[src/rtl/uart_pkg.sv]
// Shared definitions for the framed PISO transmitter: parity codes, FSM states, data-length decode.
// Latency: none (constants and a pure function only).
// Backpressure: not applicable.
package uart_pkg;

    // Parity selection codes; 2'b11 is treated the same as PAR_NONE.
    localparam logic [1:0] PAR_NONE = 2'b00;
    localparam logic [1:0] PAR_ODD  = 2'b01;
    localparam logic [1:0] PAR_EVEN = 2'b10;

    // Framing FSM states.
    typedef logic [2:0] state_t;
    localparam state_t ST_IDLE   = 3'd0;
    localparam state_t ST_START  = 3'd1;
    localparam state_t ST_DATA   = 3'd2;
    localparam state_t ST_PARITY = 3'd3;
    localparam state_t ST_STOP   = 3'd4;

    // data_len code 00..11 selects 5..8 bits, never more than the datapath width.
    function automatic int unsigned len_from_code(input logic [1:0] code,
                                                  input int unsigned max_w);
        int unsigned w;
        w = 32'd5 + {30'd0, code};
        return (w > max_w) ? max_w : w;
    endfunction

endpackage

[src/rtl/sync_fifo.sv]
// Single-clock FIFO with wrap-bit pointers; head word visible combinationally on rd_dat.
// Latency: a word pushed at edge E is visible at the head after E (readable from E+1).
// Backpressure: pushes while full and pops while empty are ignored; full/empty from pre-edge state.
module sync_fifo #(
    parameter int W     = 8,
    parameter int DEPTH = 4
) (
    input  logic         baud_clk,
    input  logic         reset_n,
    input  logic         push,
    input  logic [W-1:0] wr_dat,
    input  logic         pop,
    output logic [W-1:0] rd_dat,
    output logic         full,
    output logic         empty
);

    localparam int AW = $clog2(DEPTH);

    logic [W-1:0] mem_q [DEPTH];
    logic [AW:0]  wr_ptr_q, wr_ptr_d;
    logic [AW:0]  rd_ptr_q, rd_ptr_d;
    logic         push_ok;
    logic         pop_ok;

    // Same index with differing wrap bits means every slot is occupied.
    assign full    = (wr_ptr_q[AW] != rd_ptr_q[AW]) && (wr_ptr_q[AW-1:0] == rd_ptr_q[AW-1:0]);
    assign empty   = (wr_ptr_q == rd_ptr_q);
    assign push_ok = push && !full;
    assign pop_ok  = pop && !empty;
    assign rd_dat  = mem_q[rd_ptr_q[AW-1:0]];

    // Pointer advance; natural wrap of the AW+1 bit counters gives modulo-DEPTH indexing.
    always_comb begin
        wr_ptr_d = wr_ptr_q;
        rd_ptr_d = rd_ptr_q;
        if (push_ok) wr_ptr_d = wr_ptr_q + 1'b1;
        if (pop_ok)  rd_ptr_d = rd_ptr_q + 1'b1;
    end

    // Pointer registers; clearing them empties the FIFO.
    always_ff @(posedge baud_clk or negedge reset_n) begin
        if (!reset_n) begin
            wr_ptr_q <= '0;
            rd_ptr_q <= '0;
        end else begin
            wr_ptr_q <= wr_ptr_d;
            rd_ptr_q <= rd_ptr_d;
        end
    end

    // Storage array; contents are don't-care until written, so no reset.
    always_ff @(posedge baud_clk) begin
        if (push_ok) mem_q[wr_ptr_q[AW-1:0]] <= wr_dat;
    end

endmodule

[src/rtl/piso_frame_tx.sv]
// Buffers host words and shifts each out LSB-first as start/data/parity/stop frames.
// Latency: word pushed at edge E starts its start bit at E+1 at the earliest; one bit per baud_clk.
// Backpressure: fifo_full reported; pushes while full are dropped and flagged by a 1-cycle overflow.
module piso_frame_tx
    import uart_pkg::*;
#(
    parameter int DATA_W     = 8,
    parameter int FIFO_DEPTH = 4
) (
    input  logic              baud_clk,
    input  logic              reset_n,
    input  logic              send,
    input  logic [DATA_W-1:0] data_in,
    input  logic [1:0]        data_len,
    input  logic [1:0]        parity_type,
    input  logic              stop_bits,
    output logic              data_tx,
    output logic              active_flag,
    output logic              done_flag,
    output logic              fifo_full,
    output logic              overflow
);

    localparam int CNT_W = $clog2(DATA_W + 1);

    logic [DATA_W-1:0] fifo_rd_dat;
    logic              fifo_empty;
    logic              fifo_full_w;
    logic              pop;

    state_t            state_q, state_d;
    logic [DATA_W-1:0] shift_q, shift_d;
    logic [CNT_W-1:0]  nbits_q, nbits_d;
    logic [CNT_W-1:0]  bit_cnt_q, bit_cnt_d;
    logic              par_en_q, par_en_d;
    logic              par_bit_q, par_bit_d;
    logic              two_stop_q, two_stop_d;
    logic              tx_q, tx_d;
    logic              active_q, active_d;
    logic              done_q, done_d;
    logic              ovf_q, ovf_d;

    logic [CNT_W-1:0]  launch_nbits;
    logic              launch_ones;
    logic              last_stop;
    logic              do_launch;
    logic [CNT_W-1:0]  stop_target;

    sync_fifo #(
        .W     (DATA_W),
        .DEPTH (FIFO_DEPTH)
    ) u_fifo (
        .baud_clk (baud_clk),
        .reset_n  (reset_n),
        .push     (send),
        .wr_dat   (data_in),
        .pop      (pop),
        .rd_dat   (fifo_rd_dat),
        .full     (fifo_full_w),
        .empty    (fifo_empty)
    );

    // Per-frame configuration sampled from the live inputs at the moment of launch.
    always_comb begin
        launch_nbits = CNT_W'(len_from_code(data_len, DATA_W));
        launch_ones  = 1'b0;
        for (int i = 0; i < DATA_W; i++) begin
            if (i < int'(launch_nbits)) launch_ones = launch_ones ^ fifo_rd_dat[i];
        end
    end

    assign stop_target = two_stop_q ? CNT_W'(2) : CNT_W'(1);
    assign last_stop   = (state_q == ST_STOP) && (bit_cnt_q == stop_target);
    // Launch from idle, or straight out of the final stop bit so frames run back-to-back.
    assign do_launch   = !fifo_empty && ((state_q == ST_IDLE) || last_stop);
    assign pop         = do_launch;

    // Framing FSM and shifter; tx_d is the bit that will be on the line next cycle.
    always_comb begin
        state_d    = state_q;
        shift_d    = shift_q;
        nbits_d    = nbits_q;
        bit_cnt_d  = bit_cnt_q;
        par_en_d   = par_en_q;
        par_bit_d  = par_bit_q;
        two_stop_d = two_stop_q;
        tx_d       = tx_q;
        active_d   = active_q;
        done_d     = 1'b0;
        ovf_d      = send && fifo_full_w;

        case (state_q)
            ST_IDLE: begin
                tx_d     = 1'b1;
                active_d = 1'b0;
            end
            ST_START: begin
                state_d   = ST_DATA;
                tx_d      = shift_q[0];
                shift_d   = shift_q >> 1;
                bit_cnt_d = CNT_W'(1);
            end
            ST_DATA: begin
                if (bit_cnt_q == nbits_q) begin
                    if (par_en_q) begin
                        state_d = ST_PARITY;
                        tx_d    = par_bit_q;
                    end else begin
                        state_d   = ST_STOP;
                        tx_d      = 1'b1;
                        bit_cnt_d = CNT_W'(1);
                    end
                end else begin
                    tx_d      = shift_q[0];
                    shift_d   = shift_q >> 1;
                    bit_cnt_d = bit_cnt_q + 1'b1;
                end
            end
            ST_PARITY: begin
                state_d   = ST_STOP;
                tx_d      = 1'b1;
                bit_cnt_d = CNT_W'(1);
            end
            ST_STOP: begin
                tx_d = 1'b1;
                if (last_stop) begin
                    done_d   = 1'b1;
                    state_d  = ST_IDLE;
                    active_d = 1'b0;
                end else begin
                    bit_cnt_d = bit_cnt_q + 1'b1;
                end
            end
            default: begin
                state_d  = ST_IDLE;
                tx_d     = 1'b1;
                active_d = 1'b0;
            end
        endcase

        if (do_launch) begin
            state_d    = ST_START;
            shift_d    = fifo_rd_dat;
            nbits_d    = launch_nbits;
            par_en_d   = (parity_type == PAR_ODD) || (parity_type == PAR_EVEN);
            par_bit_d  = (parity_type == PAR_ODD) ? ~launch_ones : launch_ones;
            two_stop_d = stop_bits;
            tx_d       = 1'b0;
            active_d   = 1'b1;
        end
    end

    // State registers; reset abandons any frame and parks the line high.
    always_ff @(posedge baud_clk or negedge reset_n) begin
        if (!reset_n) begin
            state_q    <= ST_IDLE;
            shift_q    <= '0;
            nbits_q    <= '0;
            bit_cnt_q  <= '0;
            par_en_q   <= 1'b0;
            par_bit_q  <= 1'b0;
            two_stop_q <= 1'b0;
            tx_q       <= 1'b1;
            active_q   <= 1'b0;
            done_q     <= 1'b0;
            ovf_q      <= 1'b0;
        end else begin
            state_q    <= state_d;
            shift_q    <= shift_d;
            nbits_q    <= nbits_d;
            bit_cnt_q  <= bit_cnt_d;
            par_en_q   <= par_en_d;
            par_bit_q  <= par_bit_d;
            two_stop_q <= two_stop_d;
            tx_q       <= tx_d;
            active_q   <= active_d;
            done_q     <= done_d;
            ovf_q      <= ovf_d;
        end
    end

    assign data_tx     = tx_q;
    assign active_flag = active_q;
    assign done_flag   = done_q;
    assign overflow    = ovf_q;
    assign fifo_full   = fifo_full_w;

endmodule

[config.mk]
export PLATFORM = asap7
export DESIGN_NAME = piso_frame_tx
export DESIGN_NICKNAME = d
export VERILOG_FILES = /design/src/rtl/uart_pkg.sv /design/src/rtl/sync_fifo.sv /design/src/rtl/piso_frame_tx.sv
export SDC_FILE = /design/constraint.sdc
export NUM_CORES = 1
export LEC_CHECK = 0
export ABC_AREA = 1
export BUFFER_PORTS_ARGS = -buffer_cell BUFx2_ASAP7_75t_R
export CAP_MARGIN = 20
export CORE_AREA = 2.5 2.5 16.4 11.1
export CORNER = BC
export DETAILED_ROUTE_END_ITERATION = 6
export DIE_AREA = 0 0 18.9 13.6
export GPL_ROUTABILITY_DRIVEN = 1
export GPL_TIMING_DRIVEN = 0
export PLACE_DENSITY = 0.77
export REMOVE_ABC_BUFFERS = 1
export SYNTH_ARGS = -nofsm -noshare
export SYNTH_HDL_FRONTEND = slang
export SYNTH_HIERARCHICAL = 1
export SYNTH_MINIMUM_KEEP_SIZE = 0
export SYNTH_SLANG_ARGS = --single-unit
[constraint.sdc]
# times in ps, capacitances in fF
create_clock -name baud_clk -period 238 [get_ports baud_clk]
set_input_delay 35.7 -clock baud_clk [delete_from_list [all_inputs] [get_ports baud_clk]]
set_output_delay 35.7 -clock baud_clk [all_outputs]
set_load 0.5 [all_outputs]
# [After elaboration in Yosys (flattened, before gate mapping)]
# Memory sizes are Yosys's and may differ from the RTL's.
# Index checks and enable logic that the tools add are counted.
[totals] regBits=32 ram_bits=32 inputBits=16 out_inout_bits=5 word_cells=106 mem_count=1
[classes] add_sub_neg=4 magnitude_cmp=9 n_eq_ne=18 muxes=34 bitwise=8 n_reduce_logical=19
[memory_table] memory="u_fifo.mem_q" words=4 width=8 rd=1 rd_ports_with_merged_regs=0 write_ports=1 line="sync_fifo.sv:20" text="logic [W-1:0] mem_q [DEPTH];"
[ops] op="1-bit 2-to-1 mux" n=18
[ops] op="3-bit by 4-bit < comparator with 1-bit output (first input constant)" n=4
[ops] op="4-bit 2-to-1 mux" n=4
[ops] op="8-bit 2-to-1 mux" n=2
[ops] op="8-bit case mux with 2 select lines" n=1
[ops] op="3-bit case mux with 5 select lines" n=1
[ops] op="3-bit 2-to-1 mux" n=4
[ops] op="4-bit case mux with 3 select lines" n=1
[ops] op="3-bit by 2-bit != test with 1-bit output (second input constant)" n=3
[ops] op="1-bit by 4-bit < comparator with 1-bit output (first input constant)" n=2
[ops] op="2-bit by 4-bit < comparator with 1-bit output (first input constant)" n=2
[ops] op="1-bit bitwise XOR" n=7
[ops] op="3-bit by 1-bit adder with 3-bit output (second input constant)" n=2
[ops] op="3-bit by 2-bit == test with 1-bit output (second input constant)" n=2
[ops] op="1-bit logical AND" n=6
[ops] op="3-bit AND reduction" n=2
[ops] op="3-bit nonzero test" n=2
[ops] op="3-bit by 2-bit adder with 4-bit output (first input constant)" n=1
[ops] op="4-bit by 1-bit adder with 4-bit output (second input constant)" n=1
[ops] op="4-bit by 2-bit == test with 1-bit output" n=1
[ops] op="4-bit == test" n=1
[ops] op="4-bit > comparator (second input constant)" n=1
[ops] op="2-bit by 1-bit != test with 1-bit output (second input constant)" n=2
[ops] op="1-bit case mux with 2 select lines" n=2
[ops] op="17 further kinds" n=20

# [Logic depth before layout (Yosys ltp)]
# Gate-level depths: netlist of the first run.
[depth] ltp_word=21 mapped_depth=11 ltp_nobuf=9

# [Cells and area by module]
# Netlist of the first run, hierarchy kept.
[by_module_without_submodules] mod="sync_fifo" n_inst=1 cells_each=263 area_per_inst_um2=36.173 seq_area_each_um2=11.606
[by_module_without_submodules] mod="piso_frame_tx" n_inst=1 cells_each=195 area_per_inst_um2=25.982 seq_area_each_um2=9.856

# [Least setup slack after synthesis of the first run]
# Ideal clock, no wire load.
[synth_path] path_kind="flip-flop to flip-flop" startpoint="reg u_fifo.rd_ptr_q[0]" endpoint="reg par_bit_q" setup_time_ps=15.4 arrival_time_ps=243.1 required_ps=222.6 slack_ps=-20.6 stages_incl_launch_ff=11 path_buffers=1 synth_period_minus_slack_ps=258.6 cell_sequence="DFFASRHQNx1 > BUFx12f > INVx1 > NOR2x1 > AO22x1 > AO21x1 > XOR2x2 > XOR2x2 > XOR2x2 > XOR2x2 > OAI21x1"
[synth_between] word_cells_on_any_way=21 classes_between="1 x eq/ne; 9 x mux; 8 x bitwise; 2 x reduce/logical; 1 x memory"
[synth_rtl] item="start: declaration" line="sync_fifo.sv:22" text="logic [AW:0] rd_ptr_q, rd_ptr_d;"
[synth_rtl] item="start signal: assignment" line="sync_fifo.sv:48" text="rd_ptr_q <= rd_ptr_d;"
[synth_rtl] item="memory read 4 x 8 bit (*)"
[synth_rtl] item="net fifo_rd_dat[1]" line="piso_frame_tx.sv:26" text="logic [DATA_W-1:0] fifo_rd_dat;"
[synth_rtl] item="1-bit bitwise XOR (*)" line="piso_frame_tx.sv:68" text="if (i < int'(launch_nbits)) launch_ones = launch_ones ^ fifo_rd_dat[i];"
[synth_rtl] item="1-bit 2-to-1 mux (*)" line="piso_frame_tx.sv:68"
[synth_rtl] item="1-bit bitwise XOR" line="piso_frame_tx.sv:68"
[synth_rtl] item="1-bit 2-to-1 mux (*)" line="piso_frame_tx.sv:68"
[synth_rtl] item="1-bit bitwise XOR" line="piso_frame_tx.sv:68"
[synth_rtl] item="1-bit 2-to-1 mux (*)" line="piso_frame_tx.sv:68"
[synth_rtl] item="[2 not listed]"
[synth_rtl] item="1-bit bitwise XOR" line="piso_frame_tx.sv:68"
[synth_rtl] item="1-bit 2-to-1 mux (*)" line="piso_frame_tx.sv:68"
[synth_rtl] item="1-bit bitwise XOR" line="piso_frame_tx.sv:68"
[synth_rtl] item="1-bit 2-to-1 mux (*)" line="piso_frame_tx.sv:68"
[synth_rtl] item="1-bit bitwise XOR" line="piso_frame_tx.sv:68"
[synth_rtl] item="1-bit 2-to-1 mux (*)" line="piso_frame_tx.sv:68"
[synth_rtl] item="1-bit inverter" line="piso_frame_tx.sv:146" text="par_bit_d = (parity_type == PAR_ODD) ? ~launch_ones : launch_ones;"
[synth_rtl] item="1-bit 2-to-1 mux (*)" line="piso_frame_tx.sv:146"
[synth_rtl] item="end signal: assignment" line="piso_frame_tx.sv:173" text="par_bit_q <= par_bit_d;"
[synth_rtl] item="end: declaration" line="piso_frame_tx.sv:36" text="logic par_bit_q, par_bit_d;"
# The timed path passes the listed nets; every way through them passes the cells marked *.
# A chain may end at the register's enable or synchronous reset.

# [Worst setup path in the final report of the first run]
[layout_path] startpoint="reg u_fifo.rd_ptr_q[0]" endpoint="reg par_bit_q"
[layout_between] word_cells_on_any_way=21 classes_between="1 x eq/ne; 9 x mux; 8 x bitwise; 2 x reduce/logical; 1 x memory"
[layout_rtl] item="memory read 4 x 8 bit (*)"
[layout_rtl] item="net fifo_rd_dat[2]" line="piso_frame_tx.sv:26"
[layout_rtl] item="1-bit bitwise XOR (*)" line="piso_frame_tx.sv:68"
[layout_rtl] item="1-bit 2-to-1 mux (*)" line="piso_frame_tx.sv:68"
[layout_rtl] item="1-bit bitwise XOR" line="piso_frame_tx.sv:68"
[layout_rtl] item="1-bit 2-to-1 mux (*)" line="piso_frame_tx.sv:68"
[layout_rtl] item="1-bit bitwise XOR" line="piso_frame_tx.sv:68"
[layout_rtl] item="1-bit 2-to-1 mux (*)" line="piso_frame_tx.sv:68"
[layout_rtl] item="1-bit bitwise XOR" line="piso_frame_tx.sv:68"
[layout_rtl] item="1-bit 2-to-1 mux (*)" line="piso_frame_tx.sv:68"
[layout_rtl] item="1-bit bitwise XOR" line="piso_frame_tx.sv:68"
[layout_rtl] item="1-bit 2-to-1 mux (*)" line="piso_frame_tx.sv:68"
[layout_rtl] item="1-bit bitwise XOR" line="piso_frame_tx.sv:68"
[layout_rtl] item="1-bit 2-to-1 mux (*)" line="piso_frame_tx.sv:68"
[layout_rtl] item="1-bit inverter" line="piso_frame_tx.sv:146"
[layout_rtl] item="1-bit 2-to-1 mux (*)" line="piso_frame_tx.sv:146"
# Marked as above.

==> results of run 1 <==
-- critical path, delay by kind of cell, from the launching register on --
family,cells,cell delay (ps)
buf+inv,2,28
flops,1,47
simple gates,1,14
xor+xnor,4,96
compound gates,3,53
-- logic make-up (layout without fill, tap and decap cells) --
family                    count (synthesis)  after routing  synth area share, %
buffers and inverters                   101            149                9.946
and+or+nand+nor                         160            160                29.72
xor gates and xnor gates                 26             26                6.779
other                                     2             32               0.1407
AOI/OAI and AO/OA                       105            105                18.88
DFF                                      64             64                34.53
-- power by group through the flow --
stage	Clock, mW	Combinational (mW)	Sequential [mW]
after floorplan	0	1.86	0.897
after global placement	0	2.03	0.916
after detailed placement	0	2.11	0.920
after CTS	0.359	2.28	0.859
after global routing	0.370	2.57	0.869
final	0.357	2.46	0.860
-- registers in the layout (all words and copies together) (netlist names) --
name             cells
active_flag          1
state_q              3
bit_cnt_q            4
par_bit_q            1
overflow             1
par_en_q             1
u_fifo/rd_ptr_q      3
shift_q              8
u_fifo/wr_ptr_q      3
u_fifo/mem_q        32
data_tx              1
two_stop_q           1
nbits_q              4
done_flag            1
-- layout make-up --
class                      instances  area share (%)
multi-input combinational        291           48.74
timing repair buffer              58           8.807
tie                               32           1.971
clock inverter                     3          0.3285
inverter                          75           4.866
sequential                        64           30.22
tap                               62           2.546
clock buffer                      13           2.525
-- per-stage QoR --
| stage | TNS, ps | std cells | worst slack, ps | area [sq um] | power, mW |
|---|---|---|---|---|---|
| after global placement | -5286 | 544 | -114.9 | 63.98 | 2.943 |
| after CTS | -19.61 | 581 | -19.61 | 69.20 | 3.502 |
| after floorplan | -3383 | 462 | -77.72 | 60.71 | 2.752 |
| final | -142.5 | 598 | -19.18 | 71.02 | 3.678 |
| after global routing | -235.6 | 598 | -23.69 | 71.02 | 3.807 |
| after detailed placement | -2171 | 550 | -99.29 | 65.29 | 3.027 |
-- cell usage in the layout, fill, tap and decap left out, drive strengths merged, types with 21 or more instances in the layout --
cell type,instances
AO21,22
BUF,71
DFFASRHQN,32
DFFHQN,32
INV,78
NAND2,75
NAND3,34
NOR2,36
OAI21,58
TIEHI,32
XOR2,21
-- layer usage --
metal / vias to the layer above / GRT usage, % / part of all wire (%)
M6: 0 / 0 / 0
M7: - / 0 / 0
M3: 210 / 9.482 / 45
M4: 20 / 2.203 / 10
M2: 2233 / 13.00 / 42
M1: 1541 / - / -
M5: 0 / 1.058 / 2.1
-- what timing repair did --
action	CTS	global route
setup buffers	14	16
setup endpoints to repair	53	4
hold buffers	1	0
gates cloned	0	1
gates resized for setup	4	7
hold endpoints to repair	1	0
pin swaps	3	5
-- worst paths after layout --
path / to / from / cells past startpoint
hold / removal: overflow / send / 2
min in group asynchronous: done_flag / reset_n / 1
setup / recovery: par_bit_q / u_fifo/rd_ptr_q[0] / 10
setup reg to reg: par_bit_q / u_fifo/rd_ptr_q[0] / 10
max in group asynchronous: data_tx / reset_n / 1
hold reg to reg: active_flag / active_flag / 1
==> out/metrics.cfg, run 1 <==
[timing]
hold_ws_ps=3.715
post-route-period-util_pct=108.1
skew_ps=2.782
slew_headroom_pct=62.77
drv_slew=0
rsz0062_at_grt=yes
setup_slack_ps=-19.18
setup_viol=18
min_period_ps=257.2
final_hold_viol_count=0
fmaxAchievable_mhz=3888
tightest_slew_ps=119.1

[drt]
dr.pass1.iters=3
drt-initial-drc-count=90
via_per_inst=6.696
drt_wl_total_microns=1099
dr_wl_m4_microns=112
wl_per_cell_microns=1.838
drtAntennaViolNets=0
m2_length_microns=466
vias=4004
drc=0
routed-wl-m3_microns=497

[finish]
antenna_cells=0
utilization_pct=61.38
finalNetCount=547
ff_latch_area_sq_um=21.46
multi_input_comb_area_sq_um=34.61
area_growth_pct=14.26
fillers=553
drive_above_1_share_pct=28.92

[placed_design]
portBuffers=20
dp_hpwl_microns=805.6
place_congestion=0.5371

[clock_tree]
htree_num_levels=3
ctsRootBufferMaster=BUFx4
clock_sinks=64
clockBufferDepth=2
path_clk_slew_ps=17
clk_latency_ps=47
cts_tree=done
numCtsBuffers=9

[power]
p_leak_nw=40.30
p_int_mw=2.045
switching_power_mw=1.632
pwr-share-clk_pct=9.7
ir_worst_vdd_uv=12980
power_density_nw_per_um2=51780
seqPwrFrac_pct=23.4
p_comb_share_pct=66.9
switching_share_pct=44.39

[grt]
grt_usage_pct=5.293
grt_pass1_vias=3552
grt_max_degree=33
grt_pass1_wl_microns=1748
grt_overflow_total=0

[logic_synthesis]
avgSynthCellArea_sq_um=0.1357
synth.largest_area_cell=DFFASRHQNx1
yosys_warnings=33
ys.flop_type=DFFHQNx1
synthTopCellsByArea=DFFASRHQNx1 (20%), DFFHQNx1 (15%), OAI21x1 (11%)
yosysMostFrequentCell=INVx1
synth_seq_area_share_pct=34.53
synth.distinct_cells=30
syn-cell-area_sq_um=62.16
synth_cells=458
synth_top_cells_by_count=INVx1 (68), OAI21x1 (58), NAND2x1 (46)
ys_ff_latch=64
synth_top_area_share_pct=19.52
async_reset_ff_share_pct=50.00

[setup_path]
cp.required_ps=270
cpPeakStageDelay_ps=47
reg2reg_slack_ps=-19
end_kind=register
cp_max_fo=8
path_common_cell=XOR2x2
crit_slowest_cell=DFFASRHQNx1
startpoint_type=register
critical_path_class=register to register
critPathArrivalTime_ps=289
crit_path_cell_trace=BUFx3, INVx2, NOR2x2, AO22x1, AO21x1, XOR2x2, XOR2x2, XOR2x2, XOR2x2, OAI21x1

[run]
maxCapViolCount=0

[floorplanning]
rows=31
die_y_microns=13.60
ios=21
coreArea_sq_um=115.7
initial_core_util_pct=53.72
die_w_microns=18.90
die_area_sq_um=257.0

[outcome]
violations=setup timing
outcome=finished with violations

[min_path]
hold_class=primary input to register

No activity file was read; power rests on OpenSTA's default activity.
==> run 2, diff against run 1 <==
--- a/config.mk
+++ b/config.mk
@@ -8,13 +8,13 @@
 export ABC_AREA = 1
 export BUFFER_PORTS_ARGS = -buffer_cell BUFx2_ASAP7_75t_R
 export CAP_MARGIN = 20
-export CORE_AREA = 2.5 2.5 16.4 11.1
+export CORE_AREA = 2.5 2.5 17 11.5
 export CORNER = BC
 export DETAILED_ROUTE_END_ITERATION = 6
-export DIE_AREA = 0 0 18.9 13.6
+export DIE_AREA = 0 0 19.5 14
 export GPL_ROUTABILITY_DRIVEN = 1
 export GPL_TIMING_DRIVEN = 0
-export PLACE_DENSITY = 0.77
+export PLACE_DENSITY = 0.72
 export REMOVE_ABC_BUFFERS = 1
 export SYNTH_ARGS = -nofsm -noshare
 export SYNTH_HDL_FRONTEND = slang
==> run 2 against run 1 <==
  * The flow still finishes with violations (setup timing)
  * Final area up 0.70%
  * Global-route usage down 0.42 points
  * Via count down 1.7%
  * First-iteration DRC count down 44%
  * Die area up 6.2%
  * Final cell count up 1.7%
  * Register-to-register slack worse by 2 ps
  * Clock-buffer cell count up 2
  * Sequential share of layout area down 0.21 points
  * Critical path depth up 1
==> out/metrics.cfg, run 2 (synthesis gave the netlist of run 1 again) <==
[timing]
skew_ps=2.696
setup_viol=1
final_hold_viol_count=0
slew_headroom_pct=62.42
post-route-period-util_pct=108.7
finalSetupTns_ps=-20.80
min_period_ps=258.8
drv_slew=0
fmaxAchievable_mhz=3864
setup_slack_ps=-20.80
tightest_slew_ps=120.2
rsz0062_at_grt=yes

[clock_tree]
htree_num_levels=3
cts_tree=done
clockBufferDepth=2
path_clk_slew_ps=16
clk_latency_ps=46
clock_sinks=64
numCtsBuffers=9
ctsRootBufferMaster=BUFx4

[placed_design]
dpl_worst_slack_ps=-99.64
dp_hpwl_microns=800.2
portBuffers=20
place_congestion=0.5274
dp_cells=552

[power]
ir_worst_vdd_uv=11730
p_leak_nw=40.48
power_density_nw_per_um2=51320
power.total_mw=3.670

[drt]
drtAntennaViolNets=0
drt_wl_total_microns=1078
wl_per_cell_microns=1.773
drt-initial-drc-count=50
vias=3936
via_per_inst=6.474
drc=0
dr.pass1.iters=3

[finish]
fillers=619
final_common_cell=INVx1
antenna_cells=0
largest_register_ffs=32
layout.cells.non_filler=608
area_growth_pct=15.06
finalNetCount=555
drive_above_1_share_pct=30.15
final_cell_mix=INVx1 (67), OAI21x1 (58), NAND2x1 (46)

[grt]
grt_usage_pct=4.876
grt_pass1_vias=3415
grt_pass1_wl_microns=1720
grt_max_degree=33
grt_overflow_total=0

[floorplanning]
rows=32
ios=21
coreArea_sq_um=124.6
die_area_sq_um=273.0
die_w_microns=19.50
die_y_microns=14
initial_core_util_pct=49.89

[outcome]
outcome=finished with violations
violations=setup timing

[min_path]
hold_class=primary input to async pin

[setup_path]
crit_slowest_cell=DFFASRHQNx1
cp.required_ps=269
cp_top_family=XOR/XNOR gates
critical_path_class=register to register
cpPeakStageDelay_ps=48
end_kind=register
cp_max_fo=4
critPathArrivalTime_ps=290
path_common_cell=XOR2x2
crit_path_cell_trace=BUFx3, BUFx6f, BUFx3, NOR2x1, AO21x1, AO21x1, XOR2x2, XOR2x2, XOR2x2, XOR2x2, OAI21x1
cp_num_buf_inv=3
startpoint_type=register

[run]
maxCapViolCount=0

-- run 2: changes by cell type in the layout (fill, tap and decap cells not counted), sizes merged --
cell / change
BUF: +10
INV: -2
-- run 2: per-stage QoR --
step / instance area (sq um) / utilization, % / hold slack (ps)
global route: 71.51 / 57.41 / 1.156
CTS: 69.20 / 55.55 / 2.446
finish: 71.51 / 57.41 / 1.884
detailed placement: 65.46 / 52.55 / 38.74
floorplan: 60.71 / - / 9.908
global placement: 64.04 / 51.40 / 38.73
-- run 2: repair_timing --
| action | 4_1_cts | 5_1_grt |
|---|---|---|
| hold buffers | 1 | 0 |
| setup buffers | 17 | 23 |
| pin swaps | 3 | 8 |
| setup endpoints to repair | 53 | 15 |
| gates resized for setup | 3 | 6 |
| endpoints found under the hold margin | 1 | 0 |
-- run 2: path summary, 6_finish.rpt --
path,start,endpoint,slack (ps),depth (start not counted)
min reg2reg,active_flag,active_flag,38,1
max,u_fifo/rd_ptr_q[0],par_bit_q,-21,11
min,reset_n,two_stop_q,2,1
min in group baud_clk,send,overflow,4,2
max in group asynchronous,reset_n,data_tx,175,1
max reg2reg,u_fifo/rd_ptr_q[0],par_bit_q,-21,11
-- run 2: layout make-up --
type / instances / area, sq um / share of cell area, %
well taps: 64 / 1.866 / 2.610
multi-input cells: 291 / 34.69 / 48.50
flip-flops and latches: 64 / 21.46 / 30.01
inverters: 75 / 3.441 / 4.811
clock buffers: 15 / 1.808 / 2.528
clock inverters: 1 / 0.07290 / 0.1019
tie cells: 32 / 1.400 / 1.957
repair buffers: 66 / 6.780 / 9.480
-- run 2: routing by layer --
metal | global-route usage (%) | routed length (microns) | vias up
M2 | 12.85 | 497 | 2178
M5 | 1.040 | 20 | 0
M7 | 0 | 0 | -
M6 | 0 | 0 | 0
M3 | 7.841 | 455 | 188
M4 | 2.165 | 104 | 16
M1 | - | - | 1554
-- run 2: where the power goes --
group / internal (mW) / switching (mW)
registers: 0.729 / 0.122
clock network: 0.183 / 0.147
logic: 1.14 / 1.35
-- run 2: worst register-to-register path, stage by stage, from the launching register on --
cell         delay (ps)
DFFASRHQNx1          48
BUFx3                19
BUFx6f               14
BUFx3                15
NOR2x1                7
AO21x1               17
AO21x1               19
XOR2x2               27
XOR2x2               26
XOR2x2               25
XOR2x2               20
OAI21x1               9
